File: src/rtl/led_status_pkg.sv
// led_status_pkg: shared per-unit state encoding and state-to-colour decode
package led_status_pkg;
  typedef enum logic [2:0] {
    IDLE = 3'd0,
    IFM  = 3'd1,
    FIM  = 3'd2,
    BDM  = 3'd3,
    END  = 3'd4
  } state_t;
  function automatic logic [2:0] colour(state_t s, logic phase);
    return s == IFM ? 3'b100 :
           s == FIM ? 3'b001 :
           s == BDM ? 3'b010 :
           s == END ? {1'b0, phase, 1'b0} : 3'b000;
  endfunction
endpackage

File: src/rtl/led_unit_fsm.sv
// led_unit_fsm: one unit's message-tracking state machine with registered {r,g,b} colour
module led_unit_fsm
  import led_status_pkg::*;
(
  input  logic clk,
  input  logic rst,
  input  logic ifm,
  input  logic fim,
  input  logic bdm,
  input  logic stop,
  input  logic blink_phase,
  output logic r,
  output logic g,
  output logic b,
  output logic is_end
);
  state_t state, nxt;
  always_ff @(posedge clk) begin
    state <= rst ? IDLE : nxt;
    {r, g, b} <= rst ? 3'b000 : colour(nxt, blink_phase);
  end
  always_comb begin
    nxt = state;
    case (state)
      IDLE:    nxt = ifm ? IFM : stop ? END : IDLE;
      IFM:     nxt = fim ? FIM : IFM;
      FIM:     nxt = bdm ? BDM : FIM;
      BDM:     nxt = fim ? FIM : stop ? END : BDM;
      default: nxt = END;
    endcase
  end
  assign is_end = state == END;
endmodule

File: src/rtl/led_status_array.sv
// led_status_array: NUM_UNITS status LEDs sharing one phase-aligned blink generator.
// LED_STATUS_PWM_EN adds an 8-bit PWM dimmer on the led_* outputs (PWM_DUTY).
module led_status_array
  import led_status_pkg::*;
#(
  parameter int NUM_UNITS = 3,
  parameter int BLINK_DIV = 3125000,
  parameter int CNT_W     = 22
`ifdef LED_STATUS_PWM_EN
  ,parameter int PWM_DUTY = 128
`endif
)(
  input  logic                 clock,
  input  logic                 reset,
  input  logic [NUM_UNITS-1:0] ifm,
  input  logic [NUM_UNITS-1:0] fim,
  input  logic                 bdm,
  input  logic                 stop,
  output logic [NUM_UNITS-1:0] led_r,
  output logic [NUM_UNITS-1:0] led_g,
  output logic [NUM_UNITS-1:0] led_b,
  output logic                 any_blue,
  output logic                 all_end
);
  logic [CNT_W-1:0] cnt, cnt_nxt;
  logic phase, phase_nxt, wrap, any_end;
  logic [NUM_UNITS-1:0] r, g, b, e;
  // Units are fed the phase the generator will hold after this edge so their
  // registered green always matches the shared phase register.
  always_comb begin
    wrap      = cnt == CNT_W'(BLINK_DIV - 1);
    cnt_nxt   = !any_end || wrap ? '0 : cnt + CNT_W'(1);
    phase_nxt = !any_end ? 1'b1 : wrap ? ~phase : phase;
  end
  always_ff @(posedge clock) begin
    cnt   <= reset ? '0 : cnt_nxt;
    phase <= reset ? 1'b1 : phase_nxt;
  end
  for (genvar i = 0; i < NUM_UNITS; i++) begin : g_unit
    led_unit_fsm u_fsm (
      .clk(clock), .rst(reset), .ifm(ifm[i]), .fim(fim[i]), .bdm(bdm), .stop(stop),
      .blink_phase(phase_nxt), .r(r[i]), .g(g[i]), .b(b[i]), .is_end(e[i])
    );
  end
  assign any_end  = |e;
  assign any_blue = |b;
  assign all_end  = &e;
`ifdef LED_STATUS_PWM_EN
  logic [7:0] pwm_cnt;
  logic pwm_on;
  always_ff @(posedge clock) pwm_cnt <= reset ? 8'd0 : pwm_cnt + 8'd1;
  assign pwm_on = pwm_cnt < 8'(PWM_DUTY);
  assign led_r = r & {NUM_UNITS{pwm_on}};
  assign led_g = g & {NUM_UNITS{pwm_on}};
  assign led_b = b & {NUM_UNITS{pwm_on}};
`else
  assign led_r = r;
  assign led_g = g;
  assign led_b = b;
`endif
endmodule

File: config.mk
export PLATFORM = ihp-sg13g2
export DESIGN_NAME = led_status_array
export DESIGN_NICKNAME = d
export VERILOG_FILES = /design/src/rtl/led_status_pkg.sv /design/src/rtl/led_unit_fsm.sv /design/src/rtl/led_status_array.sv
export SDC_FILE = /design/constraint.sdc
export NUM_CORES = 1
export LEC_CHECK = 0
export BUFFER_PORTS_ARGS = -buffer_cell sg13g2_buf_4
export CORE_MARGIN = 20
export CORE_UTILIZATION = 25
export DETAILED_ROUTE_END_ITERATION = 10
export PLACE_DENSITY = 0.5
export SLEW_MARGIN = 20
export SYNTH_ARGS = -nofsm -noshare
export SYNTH_HDL_FRONTEND = slang
export SYNTH_HIERARCHICAL = 1
export SYNTH_SLANG_ARGS = --single-unit
export TNS_END_PERCENT = 1
File: constraint.sdc
create_clock -name clock -period 1.47 [get_ports clock]
set_clock_uncertainty 0.2 [all_clocks]
set_input_delay 0 -clock clock [delete_from_list [all_inputs] [get_ports clock]]
set_output_delay 0 -clock clock [all_outputs]
set_load 0.005 [all_outputs]
After elaboration in Yosys (flattened, before gate mapping)
Index checks and enable logic that the tools add are counted.

Bits in registers: 41. Output and inout port bits: 11. Logic and storage cells: 85. Bits of input ports: 10.

Equal/unequal tests: 25. Bitwise operators: 1. Reduce and logical (&&, ||, !) cells: 15. Add/sub/neg operators: 1. Mux-type cells: 29.

Operators by type and width (count): 3-bit 2-to-1 mux (17); 3-bit by 2-bit equality test with 1-bit output (second input constant) (12); 3-bit case mux with 4 select lines (3); 22-bit by 1-bit adder with 22-bit output (second input constant) (1); 22-bit equality test (second input constant) (1); 3-bit by 1-bit equality test with 1-bit output (second input constant) (6); 3-bit equality test (second input constant) (6); 3-bit OR reduction (5); 2-bit 2-to-1 mux (6); 3-bit zero test (3); 2-bit OR reduction (4); 1-bit 2-to-1 mux (3); 3-bit AND reduction (1); 1-bit zero test (1); 1-bit logical OR (1); 1-bit inverter (1).

Logic depth before layout (Yosys ltp)
Gate-level depths: netlist (run 1).

Depth in word-level cells: 8. Gate-level depth with buffers: 8. Mapped depth without buffers: 7.

Modules after synthesis
The synthesis (run 1) kept the hierarchy.

Modules (own cells, without submodules): led_status_array (seq. area each 1126.7 µm², cells each 114, area each 2102.9 µm², instances 1); led_unit_fsm (seq. area each 293.9 µm², cells each 30, area each 526.1 µm², instances 3).

Worst setup path before layout (run 1)
No wires, ideal clock.

Path kind: flip-flop to flip-flop. From: register cnt[8]. To: register g_unit[0].u_fsm.g. Stages on the path, launching flop included: 8. Library setup time: 123 ps. Arrival time: 1018 ps. Path buffers: 0. Slack: 129 ps. Period minus slack after synthesis: 1341 ps. Required time: 1147 ps. Path through: dfrbpq_1 nand4_1 nor2_2 and4_1 xnor2_1 nand2b_1 nand2b_1 a21oi_2.

Word-level cells in the longest chain between the ends: 5.

Ends and longest elaborated chain: start: declaration (line led_status_array.sv:25) `logic [CNT_W-1:0] cnt, cnt_nxt;`; start signal: assignment (line led_status_array.sv:36) `cnt <= reset ? '0 : cnt_nxt;`; 22-bit equality test (line led_status_array.sv:31) `wrap = cnt == CNT_W'(BLINK_DIV - 1);`; 1-bit 2-to-1 mux (2 in a row) (line led_status_array.sv:33) `phase_nxt = !any_end ? 1'b1 : wrap ? ~phase : phase;`; via phase_nxt (line led_status_array.sv:26) `logic phase, phase_nxt, wrap, any_end;`; 2-bit 2-to-1 mux (line led_status_pkg.sv:14) `s == END ? {1'b0, phase, 1'b0} : 3'b000;`; 3-bit 2-to-1 mux (line led_status_pkg.sv:13) `s == BDM ? 3'b010 :`; end signal: assignment (line led_unit_fsm.sv:20) `{r, g, b} <= rst ? 3'b000 : colour(nxt, blink_phase);`; end: declaration (line led_unit_fsm.sv:13) `output logic g,`.

The timed path passes the listed nets, and every way through them passes these cells. A chain may end at the register's enable or synchronous reset.

Worst setup path after layout (run 1)
From: register g_unit[1].u_fsm.state[0]. To: register g_unit[1].u_fsm.state[0].

Word-level cells in the longest chain between the ends: 2. Elaborated cells between the ends (all ways): 5. Classes of those cells: eq/ne (3); mux (1); reduce/logical (1).

Ends and longest elaborated chain: start: declaration (line led_unit_fsm.sv:17) `state_t state, nxt;`; start signal: assignment (line led_unit_fsm.sv:19) `state <= rst ? IDLE : nxt;`; 3-bit by 2-bit equality test with 1-bit output (tied with other cells) (line led_unit_fsm.sv:24) `case (state)`; 3-bit case mux with 4 select lines (*) (line led_unit_fsm.sv:24).

Mark *: on every way between the ends. The rest lies on a longest branch, timed or not.

==> results of run 1 <==
## kinds of logic (layout without fill, tap and decap cells)
family | after synthesis | count (layout)
AOI/OAI and AO/OA | 15 | 15
and+or+nand+nor | 112 | 112
xor gates and xnor gates | 22 | 22
buffers and inverters | 7 | 70
muxes | 3 | 3
DFF | 41 | 41
other | 4 | 41
## Yosys cell counts (all sizes together)
library cell	n	area, sq um
buf	3	61.7
inv	4	21.8
nor3	8	72.6
and2	5	45.4
a22oi	3	32.5
a221oi	3	43.5
nor4	4	65.3
nor2	41	301
xnor2	7	102
or3	1	12.7
o21ai	3	27.2
and4	1	14.5
a21oi	6	70.8
nand2	11	79.8
mux2	3	59.9
nor2b	11	111
and3	5	63.5
tiehi	4	29.0
nand3	11	99.8
nand4	5	54.4
xor2	15	218
dfrbpq	41	2010
nand2b	9	87.1
## placed cells by master, fill, tap and decap left out
| cell type | Yosys | layout |
|---|---|---|
| nor2_2 | 1 | 1 |
| mux2_2 | 3 | 3 |
| or3_1 | 1 | 1 |
| nand3_1 | 11 | 11 |
| dfrbpq_2 | 0 | 1 |
| buf_2 | 0 | 1 |
| nor3_1 | 8 | 8 |
| nor2b_1 | 8 | 8 |
| inv_1 | 4 | 11 |
| tiehi | 4 | 41 |
| buf_4 | 1 | 30 |
| and4_1 | 1 | 1 |
| a21oi_1 | 3 | 3 |
| dfrbpq_1 | 41 | 40 |
| and3_1 | 5 | 5 |
| and2_1 | 5 | 5 |
| a22oi_1 | 3 | 3 |
| nor2b_2 | 3 | 3 |
| buf_8 | 2 | 2 |
| nand2_1 | 11 | 11 |
| xor2_1 | 15 | 15 |
| a21oi_2 | 3 | 3 |
| nor2_1 | 40 | 40 |
| nand4_1 | 5 | 5 |
| nand2b_2 | 1 | 1 |
| nor4_2 | 2 | 3 |
| nand2b_1 | 8 | 8 |
| buf_1 | 0 | 14 |
| xnor2_1 | 7 | 7 |
| nor4_1 | 2 | 1 |
| o21ai_1 | 3 | 3 |
| dlygate4sd3_1 | 0 | 12 |
| a221oi_1 | 3 | 3 |
## worst max-delay path, delay by kind of cell, from the launching register on
family,cells,cell delay (ns)
AOI/OAI and AO/OA,2,0.33
buffers and inverters,1,0.40
DFF,1,0.24
and+or+nand+nor,1,0.12
## through the flow
step / hold slack, ns / utilization (%)
after global placement: -0.0348 / 30.4
after CTS: 0.000303 / 33.0
after detailed placement: -0.0388 / 30.4
after global routing: 0.0661 / 33.4
final: 0.0240 / 33.4
after floorplan: -0.147 / -
## metal layers
metal	vias up	share of wire, %	global-route usage, %
Metal1	873	-	-
Metal5	-	0	0
Metal2	621	56	8.99
Metal4	0	1.0	0
Metal3	15	43	4.88
## state kept, by name, indices dropped and copies added (netlist names)
register            flops
cnt                    22
phase                   1
g_unit.u_fsm/b          3
g_unit.u_fsm/g          3
g_unit.u_fsm/r          3
g_unit.u_fsm/state      9
## repair_timing
| action | in CTS | in global routing |
|---|---|---|
| hold endpoints to repair | 41 | 0 |
| endpoints found under the setup margin | 0 | 17 |
| gates resized for setup | 0 | 2 |
| setup buffers | 0 | 5 |
| hold buffers | 12 | 0 |
## power by group through the flow
stage | Sequential [mW] | Clock (mW) | Combinational, mW
global placement | 1.60 | 0 | 0.179
finish | 1.58 | 0.502 | 0.204
global route | 1.58 | 0.583 | 0.229
detailed placement | 1.60 | 0 | 0.176
CTS | 1.58 | 0.538 | 0.201
floorplan | 1.59 | 0 | 0.105
## worst paths after layout
kind	from	endpoint	slack [ns]
max	g_unit[1].u_fsm/state[0]$_SDFF_PP0_	g_unit[1].u_fsm/state[0]$_SDFF_PP0_	0.07
max reg2reg	g_unit[1].u_fsm/state[0]$_SDFF_PP0_	g_unit[1].u_fsm/state[0]$_SDFF_PP0_	0.07
min reg2reg	g_unit[2].u_fsm/state[2]$_SDFF_PP0_	g_unit[2].u_fsm/state[1]$_SDFF_PP0_	0.11
min	stop	g_unit[1].u_fsm/state[1]$_SDFF_PP0_	0.02
## cell type report
class	instances	area (sq um)	share of cell area, %
Multi-Input combinational cell	152	1570	33.2
Tie cell	41	298	6.29
Timing Repair Buffer	50	659	13.9
Sequential cell	41	2010	42.5
Clock inverter	7	38.1	0.806
Inverter	4	21.8	0.460
Clock buffer	9	131	2.76
==> run metrics, run 1 <==
post-route design area=~0.0047 sq mm; clock power share=approximately 22%; Mapped Cells=204; hold depth=5; CP cell instances=nor2b_2 -> o21ai_1 -> a21oi_1 -> dlygate4sd3_1; CTS Buffer Depth=2; Post-DP Area=around 0.0043 sq mm; power density cells=483 mW/mm^2; antenna violations before repair=0; CP Launch Type=register; post-synthesis xor/xnor area fraction=under 10%; Synth cell types=29; fin cells=304; GPL Wtd Cong=0.472; Seq/Total Area, Yosys=54.6%; I/O pin count=21; vias in the first global route=around 1.6k; starting density of the core=around 26%; slew margin rel.=90.2%; max-cap viol count=0; DR iter-0 viols=between 50 and 60; Via Count=1509; Metal4 WL=~60 um; largest net degree at the start of global routing=9; Critical Path RT=about 1.4 ns; first-pass GRT wire length=slightly below 10000 um; combinational group share of total power=between 8 and 9%; share of power burned in registers=between 60% and 70%; Detail Route Antenna Nets=0; Worst R2R Path Depth=4; min-delay worst type=primary input to register; CP Max Fanout=7; Setup TNS=0 ns; Die Area=around 0.026 sq mm; # setup viols final=0; CP endpoint kind=register; Inserted Diodes=0; Syn Area/Cell=about 18 sq um; wl on Metal2=about 3300 um; TritonCTS clock tree=done; Peak Freq=~0.71 GHz; CP max stage cell=dlygate4sd3_1; IO Port Bufs=20; largest family of logic cells by synthesized area=simple AND/OR/NAND/NOR gates; share of cells above drive strength 1=between 15 and 20%; Crit Path Category=register to register; complex-gate fraction of the synthesized area=approximately 4.7%; LEAKAGE=604 nW; Yosys reg bits=approximately 40; outcome=completed; Layout area overhead=28.4%; clk root buf=buf_4; placed cell count=271; mux cell area share after synthesis=about 1.6%; htree depth=3; grt ovf=0; RSZ-0062 raised after global routing=true; Tightest Pin Transition=between 0.2 and 0.25 ns; DR WL/cell=19.3 um; internal power=roughly 1.9 mW; Mapped Area=approximately 0.0037 sq mm; Net Sw Frac=16.4%; Synth Warn #=6; DR DRC count=0; routed wl Metal3=around 2500 um; Core Region=between 0.01 and 0.015 sq mm; Clock Latency Late Sink=between 0.2 and 0.25 ns; max-fanout violation count=0; fin crit share=95.4%; fill cell count=between 900 and 1k; NumNets Final=around 310; Setup WS post-layout=around 0.067 ns; minimum clock period=1.40 ns; simple-gate portion of the synthesized area=roughly 27%; final wirelength=approximately 6000 um; pre-CTS WS=about 0.021 ns; Die Height=between 150 and 200 um; fin. max-slew vios=0; total design power=around 2.3 mW; Initial DRT Pass Iterations=5; num rows=31; CTS Buf Count=9; vias per inst=a little under 5; clock sinks=slightly above 40; IR drop worst, VDD=roughly 2700 uV; HPWL Detailed=4370 um; P_sw=between 0.3 and 0.4 mW; Largest stage delay, worst path=approximately 0.4 ns; Hold Vio Cnt, Final=0; CTS clock-pin slew for the worst setup and hold paths=0.05 ns; GR Util All Layers=under 10%; crit path DAT=approximately 1.3 ns; TAP cells=0; Die X-Extent=roughly 160 um
No activity file was read; power rests on OpenSTA's default activity.
==> inputs of run 2 (changes only) <==
Clock period 1.47 ns to 1.4 ns, I/O delays scaled along.
==> run 2 against run 1 <==
Routed wire length shrank 1.7%. Via count grew 1.5%. Setup slack lost 0.020 ns. Clock power grew 6.6%. Critical path type is now primary input to register. Largest cell class unchanged.
==> run metrics, run 2 (synthesis gave the netlist of run 1 again) <==
min-delay src=reset (was stop); Hold Vio Cnt, Final=0 (unchanged); most used cell, CP=dlygate4sd3_1; DR WL/cell=18.6 um (was 19.3 um); crit path DAT=1.28 ns (was 1.32 ns); Layout area overhead=29.2% (was 28.4%); CTS Buffer Depth=2 (unchanged); Critical Path RT=1.32 ns (was 1.39 ns); Die Area=0.0260 sq mm (unchanged); first-pass GRT wire length=9470 um (was 9700 um); max-cap viol count=0 (unchanged); pre-CTS WS=-0.0170 ns (was 0.0210 ns); grt ovf=0 (unchanged); minimum clock period=between 1 and 1.5 ns; outcome=completed (unchanged); Peak Freq=about 0.74 GHz; Setup WS post-layout=0.0473 ns (was 0.0671 ns); Inserted Diodes=0 (unchanged); max reg flops=22 (unchanged); vias per inst=4.94 (was 4.96); largest net degree at the start of global routing=9 (unchanged); Initial DRT Pass Iterations=4 (was 5); Largest Register=cnt (unchanged); Metal3 Use GR=4.97% (was 4.88%); # setup viols final=0 (unchanged); antenna violations before repair=0 (unchanged); Clock Latency Late Sink=0.23 ns (about the same); share of cells above drive strength 1=17.4% (was 15.8%); DR DRC count=0 (unchanged); CP startpoint=stop (was g_unit[1].u_fsm/state[0]$_SDFF_PP0_); LEAKAGE=603 nW (was 604 nW); min-delay worst type=primary input to register (unchanged); fin. max-slew vios=0 (unchanged); Regs by FF count=cnt: 22 flops, g_unit.u_fsm/state: 9 flops (unchanged); power density cells=503 mW/mm^2 (was 483 mW/mm^2); CTS Buf Count=9 (unchanged); fill cell count=952 (was 957); fin cells=310 (was 304); routed wl Metal3=2520 um (was 2510 um); clock sinks=41 (unchanged); footprint of the multi-input gates=0.00159 sq mm (was 0.00157 sq mm); Setup TNS=0 ns (unchanged); reg-to-reg slack, setup=0.05 ns (was 0.07 ns); GR Util Metal4=0% (unchanged); most common cell after layout, fill and taps aside=tiehi (unchanged); TAP cells=0 (unchanged); FF/Latch Area=0.00201 sq mm (about the same); Largest stage delay, worst path=0.38 ns (was 0.40 ns); wl on Metal2=3230 um (was 3300 um); CP Max Fanout=8 (was 7); Metal4 WL=20 um (was 60 um); Detail Route Antenna Nets=0 (unchanged); CTS clock-pin slew for the worst setup and hold paths=0.05 ns (about the same); max-fanout violation count=0 (unchanged); IO Port Bufs=20 (unchanged); Core Region=0.0142 sq mm (unchanged); slew margin rel.=91.3% (was 90.2%); RR Startpoint=cnt[11]$_SDFF_PP0_ (was g_unit[1].u_fsm/state[0]$_SDFF_PP0_); Tightest Pin Transition=0.217 ns (was 0.245 ns); CP max stage cell=dlygate4sd3_1 (unchanged); Die X-Extent=161 um (unchanged); clk root buf=buf_4 (unchanged); GR Util All Layers=3.28% (was 3.34%); Die Height=161 um (unchanged); TritonCTS clock tree=done (unchanged); final wirelength=5770 um (was 5860 um); CP cell instances=dlygate4sd3_1 -> buf_4 -> buf_2 -> nor2b_1 -> a221oi_1 -> nor2_1 -> dlygate4sd3_1 (was nor2b_2 -> o21ai_1 -> a21oi_1 -> dlygate4sd3_1); HPWL Detailed=4410 um (was 4370 um); I/O pin count=21 (unchanged); GPL Wtd Cong=0.465 (was 0.472); most frequent cells in the layout=tiehi, nor2_1, dfrbpq_1 (unchanged); global routing's busiest layer=Metal2 (unchanged); placed cell count=278 (was 271); Global Route Metal2 Usage=8.57% (was 8.99%); CP Launch Type=primary input (was register); num rows=31 (unchanged); htree depth=3 (unchanged); Crit Path Category=primary input to register (was register to register); vias in the first global route=1611 (was 1627); fin crit share=a little under 100%; RSZ-0062 raised after global routing=true (unchanged); NumNets Final=315 (was 309); IR drop worst, VDD=2750 uV (was 2660 uV); Via Count=1531 (was 1509); CP endpoint kind=register (unchanged); Util after Layout=33.6% (was 33.4%); starting density of the core=26.0% (unchanged); DR iter-0 viols=54 (was 57)
## run 2: worst paths after layout
| kind | end | cells after the start |
|---|---|---|
| worst max-delay path | g_unit[1].u_fsm/state[2]$_SDFF_PP0_ | 7 |
| worst min-delay path | g_unit[2].u_fsm/state[0]$_SDFF_PP0_ | 3 |
| worst max register to register | cnt[14]$_SDFF_PP0_ | 6 |
| worst min register to register | g_unit[1].u_fsm/state[1]$_SDFF_PP0_ | 1 |
## run 2: worst max-delay path, delay by kind of cell
kind | cells | cell delay (ns)
buffers and inverters | 4 | 0.94
and+or+nand+nor | 2 | 0.15
AOI/OAI and AO/OA | 1 | 0.19
## run 2: timing repair
action / in CTS / in global routing
gates cloned: 0 / 0
setup buffers: 2 / 3
pin swaps: 11 / 11
hold buffers: 11 / 0
setup endpoints to repair: 6 / 23
resized for setup: 2 / 7
endpoints found under the hold margin: 25 / 0
## run 2: final cells by class
cell class / instances / area share [%]
Timing Repair Buffer: 56 / 14.0
Inverter: 4 / 0.458
Sequential cell: 41 / 42.3
Clock inverter: 7 / 0.801
Tie cell: 41 / 6.25
Clock buffer: 9 / 2.75
Multi-Input combinational cell: 152 / 33.4
## run 2: power breakdown
group | switching, mW | internal (mW)
Sequential | 0.0191 | 1.63
Clock | 0.283 | 0.251
Combinational | 0.0961 | 0.109
## run 2: stage by stage
step | hold slack, ns | power [mW] | cell area, sq um
6_report | 0.110 | 2.39 | 4760
5_1_grt | 0.102 | 2.49 | 4760
4_1_cts | 0.0966 | 2.42 | 4710
3_5_place_dp | -0.0267 | 1.86 | 4330
3_3_place_gp | -0.0300 | 1.86 | 4330
2_1_floorplan | -0.147 | 1.78 | 3950
## run 2: layer usage
metal / vias up / share of wire [%]
Metal2: 646 / 56
Metal3: 2 / 44
Metal4: 0 / 0.35
Metal5: - / 0
Metal1: 883 / -
==> inputs of run 3 (changes only) <==
Clock period 1.4 ns to 1.5 ns, I/O delays scaled along.
==> run 3 against run 2 <==
Routed wire length increased by 0.42%. Sequential cell count unchanged. Global-route usage decreased by 0.057 points. Core utilization decreased by 0.37 points. Critical path type is now register to register. Clock power decreased by 7.1%. Count of clock-buffer cells in the layout unchanged. Largest power group unchanged.
==> run metrics, run 3 (synthesis gave the netlist of run 1 again) <==
placed cell count=271 (was 278); Die Area=0.0260 sq mm (unchanged); DR WL/cell=19.2 um (was 18.6 um); largest net degree at the start of global routing=9 (unchanged); DR iter-0 viols=50 (was 54); hold depth=5 (was 3); outcome=completed (unchanged); RSZ-0062 raised after global routing=false (was true); max-fanout violation count=0 (unchanged); delay-heaviest family, CP=buffers and inverters (unchanged); Die Height=161 um (unchanged); fin. max-slew vios=0 (unchanged); Initial DRT Pass Iterations=4 (unchanged); TAP cells=0 (unchanged); share of cells above drive strength 1=16.6% (was 17.4%); HPWL Detailed=4360 um (was 4410 um); final wirelength=5790 um (was 5770 um); IO Port Bufs=20 (unchanged); power density cells=475 mW/mm^2 (was 503 mW/mm^2); min-delay worst type=primary input to register (unchanged); min-delay src=stop (was reset); max reg flops=22 (unchanged); Hold Vio Cnt, Final=0 (unchanged); most common cell after layout, fill and taps aside=tiehi (unchanged); DR DRC count=0 (unchanged); Detail Route Antenna Nets=0 (unchanged); TritonCTS clock tree=done (unchanged); CP endpoint kind=register (unchanged); htree depth=3 (unchanged); CP Max Fanout=7 (was 8); fill cell count=965 (was 952); starting density of the core=26.0% (unchanged); minimum clock period=between 1 and 1.5 ns; CP Launch Type=register (was primary input); Core Region=0.0142 sq mm (unchanged); Crit Path Category=register to register (was primary input to register); Regs by FF count=cnt: 22 flops, g_unit.u_fsm/state: 9 flops (unchanged); WP depth=4 (was 7); Metal4 WL=52 um (was 20 um); fin cells=301 (was 310); Via Count=1493 (was 1531); num rows=31 (unchanged); Largest Register=cnt (unchanged); CP bufs+invs=1 (was 4); CTS clock-pin slew for the worst setup and hold paths=0.05 ns (about the same); vias in the first global route=1592 (was 1611); Inserted Diodes=0 (unchanged); Largest stage delay, worst path=0.40 ns (was 0.38 ns); CTS Buffer Depth=2 (unchanged); Worst R2R Path Depth=4 (was 6); CP max stage cell=dlygate4sd3_1 (unchanged); antenna violations before repair=0 (unchanged); RR Startpoint=g_unit[1].u_fsm/state[0]$_SDFF_PP0_ (was cnt[11]$_SDFF_PP0_); wl on Metal2=3180 um (was 3230 um); fin crit share=roughly 93%; reg-to-reg slack, setup=0.11 ns (was 0.05 ns); Setup TNS=0 ns (unchanged); NumNets Final=306 (was 315); routed wl Metal3=2560 um (was 2520 um); Util after Layout=33.2% (was 33.6%); clock sinks=41 (unchanged); LEAKAGE=605 nW (was 603 nW); Hold Crit Endpoint=g_unit[1].u_fsm/state[1]$_SDFF_PP0_ (was g_unit[2].u_fsm/state[0]$_SDFF_PP0_); I/O pin count=21 (unchanged); Layout area overhead=27.8% (was 29.2%); vias per inst=4.96 (was 4.94); Die X-Extent=161 um (unchanged); most frequent cells in the layout=tiehi, nor2_1, dfrbpq_1 (unchanged); Clock Latency Late Sink=0.23 ns (about the same); GR Util All Layers=3.22% (was 3.28%); GPL Wtd Cong=0.469 (was 0.465); slew margin rel.=90.9% (was 91.3%); IR drop worst, VDD=3710 uV (was 2750 uV); # setup viols final=0 (unchanged); Critical Path RT=1.42 ns (was 1.32 ns); crit path DAT=1.31 ns (was 1.28 ns); clk root buf=buf_4 (unchanged); first-pass GRT wire length=9400 um (was 9470 um); max-cap viol count=0 (unchanged); CP cell instances=nor2b_2 -> o21ai_1 -> a21oi_1 -> dlygate4sd3_1 (was dlygate4sd3_1 -> buf_4 -> buf_2 -> nor2b_1 -> a221oi_1 -> nor2_1 -> dlygate4sd3_1); Peak Freq=0.719 GHz; CTS Buf Count=9 (unchanged); r2r endpoint=g_unit[1].u_fsm/state[0]$_SDFF_PP0_ (was cnt[14]$_SDFF_PP0_); Tightest Pin Transition=0.229 ns (was 0.217 ns); total design power=2.24 mW (was 2.39 mW); grt ovf=0 (unchanged)
run 3: cell types whose count changed in the layout (fill, tap and decap cells not counted), sizes merged:
cell         previous run  this run
dlygate4sd3            11        12
buf                    54        44
run 3: tightest hold or removal path, cell delays in order:
cell,delay [ns]
buf_4,0.07
buf_1,0.15
nand2_1,0.08
a22oi_1,0.07
nor3_1,0.05
run 3: cell type report:
cell class	count	area [sq um]	share of cell area (%)
clock buffer	9	131	2.78
timing repair buffer	47	624	13.3
clock inverter	7	38.1	0.810
inverter	4	21.8	0.463
tie	41	298	6.32
sequential	41	2010	42.7
multi-input combinational	152	1580	33.6
run 3: worst max-delay path by stage:
stage,start,endpoint
CTS,cnt[2]$_SDFF_PP0_,cnt[21]$_SDFF_PP0_
global route,cnt[2]$_SDFF_PP0_,cnt[21]$_SDFF_PP0_
finish,g_unit[1].u_fsm/state[0]$_SDFF_PP0_,g_unit[1].u_fsm/state[0]$_SDFF_PP0_
global placement,cnt[2]$_SDFF_PP0_,cnt[21]$_SDFF_PP0_
detailed placement,cnt[2]$_SDFF_PP0_,cnt[21]$_SDFF_PP0_
floorplan,cnt[8]$_SDFF_PP0_,g_unit[0].u_fsm/g$_SDFF_PP0_
run 3: what timing repair did:
item / 4_1_cts / 5_1_grt
resized for setup: 0 / 3
hold endpoints to repair: 33 / 0
setup endpoints to repair: 1 / 13
hold buffers: 12 / 0
pin swaps: 1 / 5
setup buffers: 0 / 2
run 3: power breakdown:
| part | switching, mW | total [mW] | internal [mW] |
|---|---|---|---|
| clock | 0.262 | 0.497 | 0.234 |
| sequential | 0.0229 | 1.55 | 1.52 |
| combinational | 0.0862 | 0.193 | 0.107 |
| total | 0.371 | 2.24 | 1.86 |
run 3: through the flow:
stage | cell area (sq um) | setup WS [ns] | hold slack [ns]
5_1_grt | 4700 | 0.000697 | 0.0541
6_report | 4700 | 0.109 | 0.0309
3_3_place_gp | 4300 | 0.0429 | -0.0181
2_1_floorplan | 3950 | 0.159 | -0.147
3_5_place_dp | 4300 | -0.00505 | -0.0207
4_1_cts | 4660 | 0.0189 | 0.00744
run 3: layer usage:
| metal | vias to the layer above | GRT usage [%] | part of all wire, % |
|---|---|---|---|
| Metal1 | 868 | - | - |
| Metal2 | 614 | 7.99 | 55 |
| Metal3 | 11 | 5.21 | 44 |
| Metal4 | 0 | 0 | 0.90 |
| Metal5 | - | 0 | 0 |
